File: config.mk
export PLATFORM = ihp-sg13g2
export DESIGN_NAME = audio_rec_play_sequencer_flat
export DESIGN_NICKNAME = d
export VERILOG_FILES = /design/src/rtl/audio_rec_play_sequencer_if.sv /design/src/rtl/audio_rec_play_sequencer.sv /design/src/flat_wrapper.sv
export SDC_FILE = /design/constraint.sdc
export NUM_CORES = 1
export LEC_CHECK = 0
export BUFFER_PORTS_ARGS = -buffer_cell sg13g2_buf_4
export CAP_MARGIN = 25
export CORE_UTILIZATION = 28
export CTS_BUF_LIST = sg13g2_buf_4
export DETAILED_ROUTE_END_ITERATION = 12
export PLACE_DENSITY = 0.45
export SLEW_MARGIN = 10
export SYNTH_ARGS = -nofsm -noshare
export SYNTH_HDL_FRONTEND = slang
export SYNTH_SLANG_ARGS = --single-unit
File: constraint.sdc
create_clock -name clk -period 2.3 [get_ports clk]
set_input_delay 0.115 -clock clk [delete_from_list [all_inputs] [get_ports clk]]
set_output_delay 0.115 -clock clk [all_outputs]
set_load 0.01 [all_outputs]
File: src/rtl/audio_rec_play_sequencer_if.sv
// Codec FIFO handshake and sample-memory bus between the record/play sequencer
// (master) and the codec / memory / equalizer side (slave).
interface audio_rec_play_sequencer_if #(
   parameter int ADDR_W = 16
);
   logic              audio_in_available;
   logic              audio_out_allowed;
   logic              read_audio_in;
   logic              write_audio_out;
   logic [ADDR_W-1:0] mem_addr;
   logic              mem_wren;
   logic [31:0]       filt_sample;
   logic [31:0]       out_sample;
   logic              playing;

   modport master (
      input  audio_in_available, audio_out_allowed, filt_sample,
      output read_audio_in, write_audio_out, mem_addr, mem_wren, out_sample, playing
   );

   modport slave (
      output audio_in_available, audio_out_allowed, filt_sample,
      input  read_audio_in, write_audio_out, mem_addr, mem_wren, out_sample, playing
   );
endinterface

File: src/rtl/audio_rec_play_sequencer.sv
// Record / playback / live pass-through sequencer; sole owner of mem address, wren and codec strobes.
// Build option LOOP_PLAYBACK_EN: playback wraps to address 0 and repeats until stop_req.
module audio_rec_play_sequencer #(
   parameter int ADDR_W    = 16,
   parameter int REPLICATE = 3,
   parameter int MEM_LAT   = 2
) (
   input  logic                      clk,
   input  logic                      rst,
   input  logic                      i_rec_req,
   input  logic                      i_play_req,
   input  logic                      i_stop_req,
   input  logic                      i_passthru_en,
   audio_rec_play_sequencer_if.master bus,
   output logic [ADDR_W:0]           o_rec_len,
   output logic [2:0]                o_state
);
   localparam int CNT_MAX = (REPLICATE > MEM_LAT) ? REPLICATE : MEM_LAT;
   localparam int CNT_W   = $clog2(CNT_MAX + 1);
   localparam logic [ADDR_W:0] ONE = 1;

   typedef enum logic [2:0] {
      S_IDLE       = 3'd0,
      S_REC_WAIT   = 3'd1,
      S_REC_POP    = 3'd2,
      S_REC_WR     = 3'd3,
      S_PLAY_WAIT  = 3'd4,
      S_PLAY_FETCH = 3'd5,
      S_PLAY_OUT   = 3'd6
   } state_t;

   state_t            r_state, w_next;
   logic [ADDR_W-1:0] r_addr;
   logic [ADDR_W:0]   r_rec_len;
   logic [CNT_W-1:0]  r_cnt;
   logic              r_stop_pend;
   logic              r_strobe;
   logic [31:0]       r_out;

   logic w_av, w_stop, w_addr_max, w_last, w_burst_done, w_fetch_done, w_pt_fire;

   assign w_av         = bus.audio_in_available & bus.audio_out_allowed;
   assign w_stop       = i_stop_req | r_stop_pend;
   assign w_addr_max   = &r_addr;
   assign w_last       = (({1'b0, r_addr} + ONE) == r_rec_len);
   assign w_burst_done = (r_cnt == CNT_W'(REPLICATE - 1));
   assign w_fetch_done = (r_cnt == CNT_W'(MEM_LAT - 1));

   // Pass-through only fires when staying idle and the previous cycle had no strobe.
   assign w_pt_fire = (r_state == S_IDLE) && (w_next == S_IDLE) && i_passthru_en && w_av && !r_strobe;

   always_ff @(posedge clk or negedge rst) begin
      if (!rst) r_state <= S_IDLE;
      else      r_state <= w_next;
   end

   always_comb begin
      w_next = r_state;
      case (r_state)
         S_IDLE: begin
            if (!i_stop_req) begin
               if (i_rec_req)                             w_next = S_REC_WAIT;
               else if (i_play_req && (r_rec_len != '0))  w_next = S_PLAY_WAIT;
            end
         end
         S_REC_WAIT: begin
            if (w_stop)      w_next = S_IDLE;
            else if (w_av)   w_next = S_REC_POP;
         end
         S_REC_POP:          w_next = S_REC_WR;
         S_REC_WR: begin
            if (w_addr_max)        w_next = S_IDLE;
            else if (w_burst_done) w_next = S_REC_WAIT;
         end
         S_PLAY_WAIT: begin
            if (w_stop)      w_next = S_IDLE;
            else if (w_av)   w_next = S_PLAY_FETCH;
         end
         S_PLAY_FETCH: begin
            if (w_fetch_done) w_next = S_PLAY_OUT;
         end
         S_PLAY_OUT: begin
`ifdef LOOP_PLAYBACK_EN
            w_next = S_PLAY_WAIT;
`else
            w_next = w_last ? S_IDLE : S_PLAY_WAIT;
`endif
         end
         default:            w_next = S_IDLE;
      endcase
   end

   always_comb begin
      bus.read_audio_in   = r_strobe;
      bus.write_audio_out = r_strobe;
      bus.mem_wren        = 1'b0;
      bus.playing         = 1'b0;
      case (r_state)
         S_REC_POP:                             bus.read_audio_in = 1'b1;
         S_REC_WR:                              bus.mem_wren      = 1'b1;
         S_PLAY_WAIT, S_PLAY_FETCH, S_PLAY_OUT: bus.playing       = 1'b1;
         default: ;
      endcase
   end

   assign bus.mem_addr   = r_addr;
   assign bus.out_sample = r_out;
   assign o_rec_len      = r_rec_len;
   assign o_state        = r_state;

   // Playback strobe is registered out of PLAY_OUT so it lines up with the captured sample.
   always_ff @(posedge clk or negedge rst) begin
      if (!rst) begin
         r_addr      <= '0;
         r_rec_len   <= '0;
         r_cnt       <= '0;
         r_stop_pend <= 1'b0;
         r_strobe    <= 1'b0;
         r_out       <= '0;
      end else begin
         r_strobe    <= (r_state == S_PLAY_OUT) | w_pt_fire;
         r_cnt       <= (w_next != r_state) ? '0 : r_cnt + 1'b1;
         r_stop_pend <= (w_next == S_IDLE) ? 1'b0 : (r_stop_pend | i_stop_req);
         case (r_state)
            S_IDLE: begin
               if (w_next == S_REC_WAIT) r_rec_len <= '0;
            end
            S_REC_WAIT: begin
               if (w_stop) r_rec_len <= {1'b0, r_addr};
            end
            S_REC_WR: begin
               r_rec_len <= {1'b0, r_addr} + ONE;
               r_addr    <= r_addr + 1'b1;
            end
            S_PLAY_OUT: begin
               r_out  <= bus.filt_sample;
               r_addr <= w_last ? '0 : r_addr + 1'b1;
            end
            default: ;
         endcase
         if (w_next == S_IDLE) r_addr <= '0;
      end
   end
endmodule
File: src/flat_wrapper.sv
// flat-port wrapper written by rule: the top's interface ports become plain ports
module audio_rec_play_sequencer_flat 
#(
   parameter int ADDR_W    = 16,
   parameter int REPLICATE = 3,
   parameter int MEM_LAT   = 2
)
  (clk, rst, i_rec_req, i_play_req, i_stop_req, i_passthru_en, o_rec_len, o_state, bus_audio_in_available, bus_audio_out_allowed, bus_filt_sample, bus_read_audio_in, bus_write_audio_out, bus_mem_addr, bus_mem_wren, bus_out_sample, bus_playing);
  audio_rec_play_sequencer_if #(.ADDR_W(ADDR_W)) bus_i ();
  input  logic clk;
  input  logic rst;
  input  logic i_rec_req;
  input  logic i_play_req;
  input  logic i_stop_req;
  input  logic i_passthru_en;
  output logic [ADDR_W:0] o_rec_len;
  output logic [2:0] o_state;
  input wire logic [$bits(bus_i.audio_in_available)-1:0] bus_audio_in_available;
  input wire logic [$bits(bus_i.audio_out_allowed)-1:0] bus_audio_out_allowed;
  input wire logic [$bits(bus_i.filt_sample)-1:0] bus_filt_sample;
  output wire logic [$bits(bus_i.read_audio_in)-1:0] bus_read_audio_in;
  output wire logic [$bits(bus_i.write_audio_out)-1:0] bus_write_audio_out;
  output wire logic [$bits(bus_i.mem_addr)-1:0] bus_mem_addr;
  output wire logic [$bits(bus_i.mem_wren)-1:0] bus_mem_wren;
  output wire logic [$bits(bus_i.out_sample)-1:0] bus_out_sample;
  output wire logic [$bits(bus_i.playing)-1:0] bus_playing;
  assign bus_i.audio_in_available = bus_audio_in_available;
  assign bus_i.audio_out_allowed = bus_audio_out_allowed;
  assign bus_i.filt_sample = bus_filt_sample;
  assign bus_read_audio_in = bus_i.read_audio_in;
  assign bus_write_audio_out = bus_i.write_audio_out;
  assign bus_mem_addr = bus_i.mem_addr;
  assign bus_mem_wren = bus_i.mem_wren;
  assign bus_out_sample = bus_i.out_sample;
  assign bus_playing = bus_i.playing;
  audio_rec_play_sequencer #(.ADDR_W(ADDR_W), .REPLICATE(REPLICATE), .MEM_LAT(MEM_LAT)) u_core (.clk(clk), .rst(rst), .i_rec_req(i_rec_req), .i_play_req(i_play_req), .i_stop_req(i_stop_req), .i_passthru_en(i_passthru_en), .bus(bus_i), .o_rec_len(o_rec_len), .o_state(o_state));
endmodule
==> reports/results.ini, run 1 <==
[detailed_routing]
drc = 0
vias_per_cell = 6.153
dr.pass1.iters = 4
routedWlPerCell_um = 31.78
ant_nets = 0
drt_iter0_markers = 135
drt_wl_total_mm = 19.29
vias = 3735

[power]
peakVddDrop_mv = 10.78
powerDensity_nw_per_um2 = 428.3
p_leak_nw = 1115

[grt]
antenna_found_initial = 0
grt_pass1_vias = 3957
track_usage = 0.06466
gr-total-overflow = 0
grt_pass1_wl_mm = 28.45
grt_max_degree = 17

[timing]
setup_slack_ns = 0.2480
max_freq_ghz = 0.4873
rsz0062_at_grt = no
fin_skew_ns = 0.005711
slew_violations = 0
hold_violations = 0
min_period_over_period = 0.8922
drv_fanout = 1
tightest_slew_ns = 0.4059
tns_ns = 0
relSlewSlack = 0.8381
setup_viol = 0
period_needed_ns = 2.052

[yosys]
syn-cell-area_um2 = 7604
synth_nets = 471
synth_compound_area_frac = 0.08016
synth_comb_area_leader = simple AND/OR/NAND/NOR gates
yosys.area_share.xor_xnor = 0.08017
synth_mux_area_frac = 0.09091
syn_inst = 431
synth-simple-area-share = 0.2176
syn_avg_cell_area_um2 = 17.64
seq_area_frac_synth = 0.4639
yosysWarningCount = 1
ys_types = 36
synth_top_flop_cell = dfrbpq_1
synth-seq-cells = 72

[finish]
final_nets = 641
area.growth.synth_to_final_pct = 30.42
finish.utilization = 0.3717
drive_gt1_frac = 0.2438
antenna_cells = 0
stdcell_count = 607

[min_path]
hold_class = in2reg

[floorplan]
dieHeight_um = 199.8
die_area_um2 = 39920
tap_cells = 0
die_w_um = 199.8
rows = 43
io_pins = 112
coreArea_um2 = 26680
floorplan.initialDensity = 0.2850

[setup_path]
path_class = reg2reg
cp.arrival_ns = 2.22
path_max_fanout = 7
end_kind = flop
max_stage_delay_ns = 0.28
cp_slowest_cell = dfrbpq_1
cp-start-kind = flop
required_ns = 2.47
worstPathCellList = and3_1 > and4_1 > mux2_1 > a21oi_1 > nand4_1 > nor4_2 > buf_1 > nor4_1

[place]
dp_hpwl_mm = 15.20
place.gp.congestion = 0.4773
port_buffers = 111
placedCellCount = 549
place_ws_ns = 0.2327

[outcome]
violations = max-fanout violations
status = complete, but fails checks

[cts]
cts.sinks = 72
cts-buffers-inserted = 17
clock_latency_ns = 0.30
cts_tree = built
clkTransAtPathRegs_ns = 0.05
htreeDepth = 4
cts-root-buf = buf_4
clockBufferDepth = 2

[flow_run]
maxCapViolCount = 0

state kept, by name, summed over array words and instances (netlist names):
register	flops
u_core.o_state	3
u_core.r_cnt	2
u_core.bus.mem_addr	16
u_core.o_rec_len	17
u_core.bus.out_sample	32
u_core.r_stop_pend	1
u_core.bus.write_audio_out	1
placed cells by master (no fill, tap or decap), types with 14 or more instances in the layout:
cell,synthesis,layout
xnor2_1,24,24
o21ai_1,28,28
nand3_1,19,19
nor3_1,14,14
mux2_1,37,37
nor2_1,25,25
xor2_1,18,18
a21oi_1,14,14
inv_1,10,18
buf_1,12,42
buf_4,13,128
dlygate4sd3_1,0,33
dfrbpq_1,72,72
nand2_1,30,30
area by class of cell:
type	count	area, um2
Fill cell	1691	16770
Clock buffer	17	246.8
Multi-Input combinational cell	311	3565
Sequential cell	72	3527
Clock inverter	8	43.55
Timing Repair Buffer	188	2473
Inverter	11	61.69
final timing paths:
check,from,endpoint,slack [ns],cells after the start
max in group asynchronous,rst,u_core.bus.mem_addr[9]$_DFFE_PN0P_,1.66,3
worst min-delay path,bus_audio_out_allowed,u_core.bus.write_audio_out$_DFF_PN0_,0.03,3
min in group asynchronous,rst,u_core.bus.out_sample[6]$_DFFE_PN0P_,0.05,1
worst min register to register,u_core.r_cnt[0]$_DFF_PN0_,u_core.r_cnt[0]$_DFF_PN0_,0.29,1
worst max-delay path,u_core.bus.mem_addr[2]$_DFFE_PN0P_,u_core.bus.mem_addr[6]$_DFFE_PN0P_,0.25,8
worst max register to register,u_core.bus.mem_addr[2]$_DFFE_PN0P_,u_core.bus.mem_addr[6]$_DFFE_PN0P_,0.25,8
report_power, final:
group | total, mW | internal [mW] | switching (mW)
sequential | 2.30 | 2.15 | 0.144
combinational | 1.36 | 0.677 | 0.683
clock | 0.592 | 0.279 | 0.311
total | 4.25 | 3.11 | 1.14
timing repair:
action | CTS | global route
setup buffers | 0 | 0
gates resized for setup | 0 | 0
endpoints found under the hold margin | 21 | 12
hold buffers | 21 | 12
logic make-up after synthesis:
logic type | Yosys count
AO/OA/AOI/OAI | 60
buffers and inverters | 48
XOR/XNOR | 42
multiplexers | 38
flip-flops | 72
AND/OR/NAND/NOR | 171
metal layers:
layer	GRT usage	up-vias	routed length, um	share of wire
Metal1	-	1899	-	-
Metal2	0.1437	1760	9275	0.48
Metal3	0.1169	72	9646	0.50
Metal4	0	4	329	0.017
Metal5	0	-	41	0.0021
cell usage after synthesis, types with 2 or more instances:
library cell,n,area (um2)
nand4_1,12,130.6
xnor2_1,24,348.4
a221oi_1,3,43.55
buf_1,12,87.09
o21ai_1,28,254.0
a21oi_1,14,127.0
nor4_2,2,43.55
or4_1,2,29.03
buf_8,2,47.17
dfrbpq_1,72,3527
nand2_1,30,217.7
nand2_2,2,21.77
nor2_1,25,181.4
nor2b_1,12,108.9
a21o_1,12,152.4
nor3_2,10,163.3
and4_1,2,29.03
or3_1,2,25.40
nor3_1,14,127.0
nand3b_1,5,63.50
nand3_1,19,172.4
and2_1,8,72.58
nand2b_1,10,90.72
xor2_1,18,261.3
nor4_1,10,108.9
a22oi_1,3,32.55
buf_2,9,81.65
and3_1,3,38.10
mux2_1,37,671.3
inv_1,10,54.43
buf_4,13,188.7
nor2_2,2,21.77
worst max-delay path: cells and delay by family, from the launching register on:
kind / cells / cell delay (ns)
multiplexers: 1 / 0.19
AND/OR/NAND/NOR: 5 / 1.08
AO/OA/AOI/OAI: 1 / 0.11
buffers and inverters: 1 / 0.25
flip-flops: 1 / 0.28
through the flow:
stage	hold slack (ns)	area, um2	power (mW)
floorplan	0.2120	7604	2.971
global placement	0.2773	9088	3.655
detailed placement	0.2743	9088	3.649
CTS	0.0005934	9722	4.271
global route	0.001200	9918	4.476
finish	0.03163	9918	4.248
No activity file was read; power rests on OpenSTA's default activity.
==> run 2, diff against run 1 <==
--- a/config.mk
+++ b/config.mk
@@ -5,12 +5,12 @@
 export SDC_FILE = /design/constraint.sdc
 export NUM_CORES = 1
 export LEC_CHECK = 0
-export BUFFER_PORTS_ARGS = -buffer_cell sg13g2_buf_4
 export CAP_MARGIN = 25
-export CORE_UTILIZATION = 28
+export CORE_UTILIZATION = 64
 export CTS_BUF_LIST = sg13g2_buf_4
 export DETAILED_ROUTE_END_ITERATION = 12
-export PLACE_DENSITY = 0.45
+export DONT_BUFFER_PORTS = 1
+export PLACE_DENSITY = 0.81
 export SLEW_MARGIN = 10
 export SYNTH_ARGS = -nofsm -noshare
 export SYNTH_HDL_FRONTEND = slang
==> reports/results.ini, run 2 (synthesis results as in run 1) <==
[finish]
final_cell_mix = dfrbpq_1, buf_1, mux2_1
area.growth.synth_to_final_pct = 10.14
fill_cells = 487  ; -71%
antenna_cells = 0  ; unchanged
largest_register_ffs = 32  ; unchanged
drive_gt1_frac = 0.07200  ; -0.1718
mostFrequentLayoutCell = dfrbpq_1
stdcell_area_um2 = 8375  ; -16%
register_area_um2 = 3527  ; unchanged
final_nets = 534  ; -17%
multi_input_area_um2 = 3565  ; unchanged
stdcell_count = 500  ; -18%

[cts]
clkTransAtPathRegs_ns = 0.04  ; about the same
cts-root-buf = buf_4
cts-buffers-inserted = 17  ; unchanged
htreeDepth = 4  ; unchanged
cts_tree = built
cts.repair.resized = 0  ; unchanged
clockBufferDepth = 2  ; unchanged
post-cts-setup-buffer-count = 0  ; unchanged
clock_latency_ns = 0.29  ; about the same
cts.sinks = 72  ; unchanged

[detailed_routing]
routedWlPerCell_um = 33.51  ; +5.4%
dr.pass1.iters = 4  ; unchanged
drt_wl_total_mm = 16.76  ; -13%
drt_iter0_markers = 338  ; +150%
drc = 0  ; unchanged
vias = 3567  ; -4.5%
vias_per_cell = 7.134  ; +16%
ant_nets = 0  ; unchanged

[grt]
antenna_found_initial = 0  ; unchanged
track_usage = 0.1066  ; +0.04190
gr-total-overflow = 0  ; unchanged
grt_max_degree = 42  ; +25
grt_pass1_vias = 3327  ; -16%
grt_pass1_wl_mm = 24.93  ; -12%

[timing]
drv_fanout = 1  ; unchanged
hold_slack_ns = 0.1137  ; +0.08209 ns
period_needed_ns = 1.947  ; -0.1050 ns
max_freq_ghz = 0.5136  ; +5.4%
slew_violations = 0  ; unchanged
tightest_slew_ns = 0.3872  ; -0.01870 ns
relSlewSlack = 0.8456  ; +0.007458
setup_slack_ns = 0.3530  ; +0.1050 ns
setup_viol = 0  ; unchanged
tns_ns = 0  ; unchanged
fin_skew_ns = 0.007286  ; +0.001575 ns
hold_violations = 0  ; unchanged
min_period_over_period = 0.8465  ; -0.04566
rsz0062_at_grt = no

[power]
peakVddDrop_mv = 6.931  ; -36%
p_leak_nw = 250.9  ; -77%
powerDensity_nw_per_um2 = 461.1  ; +7.6%

[setup_path]
crit_top_cell = nand4_1
cp-start-kind = flop
cp.arrival_ns = 2.10  ; -0.12 ns
crit_buf_inv = 1  ; unchanged
worstPathCellList = nand4_1 > nor4_2 > nand4_1 > a22oi_1 > nand3_1 > nor2_2 > buf_8 > nor4_1
end_kind = flop
max_stage_delay_ns = 0.30  ; +0.02 ns
path_max_fanout = 8  ; +1
cp_slowest_cell = nor4_2
r2r_setup_slack_ns = 0.35  ; +0.11 ns
required_ns = 2.46  ; about the same
crit_family = simple AND/OR/NAND/NOR gates
path_class = reg2reg

[place]
placed_area_um2 = 7403  ; -19%
place_ws_ns = 0.3759  ; +0.1432 ns
dp_hpwl_mm = 11.65  ; -23%
port_buffers = 0  ; -100%
place.gp.congestion = 0.5348  ; +12%
placedCellCount = 426  ; -22%

[outcome]
violations = max-fanout violations
status = complete, but fails checks

[flow_run]
maxCapViolCount = 0  ; unchanged

[floorplan]
tap_cells = 0  ; unchanged
rows = 28  ; -35%
io_pins = 112  ; unchanged
die_area_um2 = 20740  ; -48%
dieHeight_um = 144  ; -28%
coreArea_um2 = 11480  ; -57%
floorplan.initialDensity = 0.6623  ; +0.3773
die_w_um = 144  ; -28%

[min_path]
hold_class = in2reg

==> run 2: per-stage QoR <==
step	utilization	total power, mW
2_1_floorplan	-	2.971
3_3_place_gp	0.6448	3.179
3_5_place_dp	0.6448	3.216
4_1_cts	0.7212	3.837
5_1_grt	0.7295	4.019
6_report	0.7295	3.862
==> run 2: worst register-to-register path, stage by stage, from the launching register on <==
cell,delay (ns)
dfrbpq_1,0.29
nand4_1,0.24
nor4_2,0.30
nand4_1,0.17
a22oi_1,0.17
nand3_1,0.18
nor2_2,0.26
buf_8,0.16
nor4_1,0.05
==> run 2: worst paths after layout <==
kind / start / end / depth (start not counted)
setup / recovery: u_core.bus.mem_addr[6]$_DFFE_PN0P_ / u_core.bus.mem_addr[6]$_DFFE_PN0P_ / 8
hold / removal: i_stop_req / u_core.r_stop_pend$_DFF_PN0_ / 2
setup reg to reg: u_core.bus.mem_addr[6]$_DFFE_PN0P_ / u_core.bus.mem_addr[6]$_DFFE_PN0P_ / 8
hold reg to reg: u_core.r_cnt[0]$_DFF_PN0_ / u_core.r_cnt[0]$_DFF_PN0_ / 1
max in group asynchronous: rst / u_core.bus.out_sample[18]$_DFFE_PN0P_ / 5
min in group asynchronous: rst / u_core.r_cnt[1]$_DFF_PN0_ / 1
==> run 2: timing repair <==
item / 4_1_cts / 5_1_grt
endpoints found under the setup margin: 0 / 0
hold buffers: 36 / 0
endpoints found under the hold margin: 74 / 0
==> run 2: final cells by class <==
type,count,area share
inverter,11,0.007366
timing repair buffer,81,0.1111
multi-input combinational,311,0.4257
sequential,72,0.4211
clock inverter,8,0.005199
clock buffer,17,0.02946
==> run 2: routing by layer <==
| metal | vias up | wire (um) | track usage |
|---|---|---|---|
| Metal1 | 1678 | - | - |
| Metal4 | 0 | 926 | 0.004840 |
| Metal3 | 152 | 7219 | 0.1566 |
| Metal2 | 1737 | 8611 | 0.2812 |
| Metal5 | - | 0 | 0 |
==> run 2: power by group <==
group          internal (mW)  switching [mW]
sequential              2.15           0.239
combinational          0.374           0.512
clock                  0.279           0.301
total                   2.81            1.05
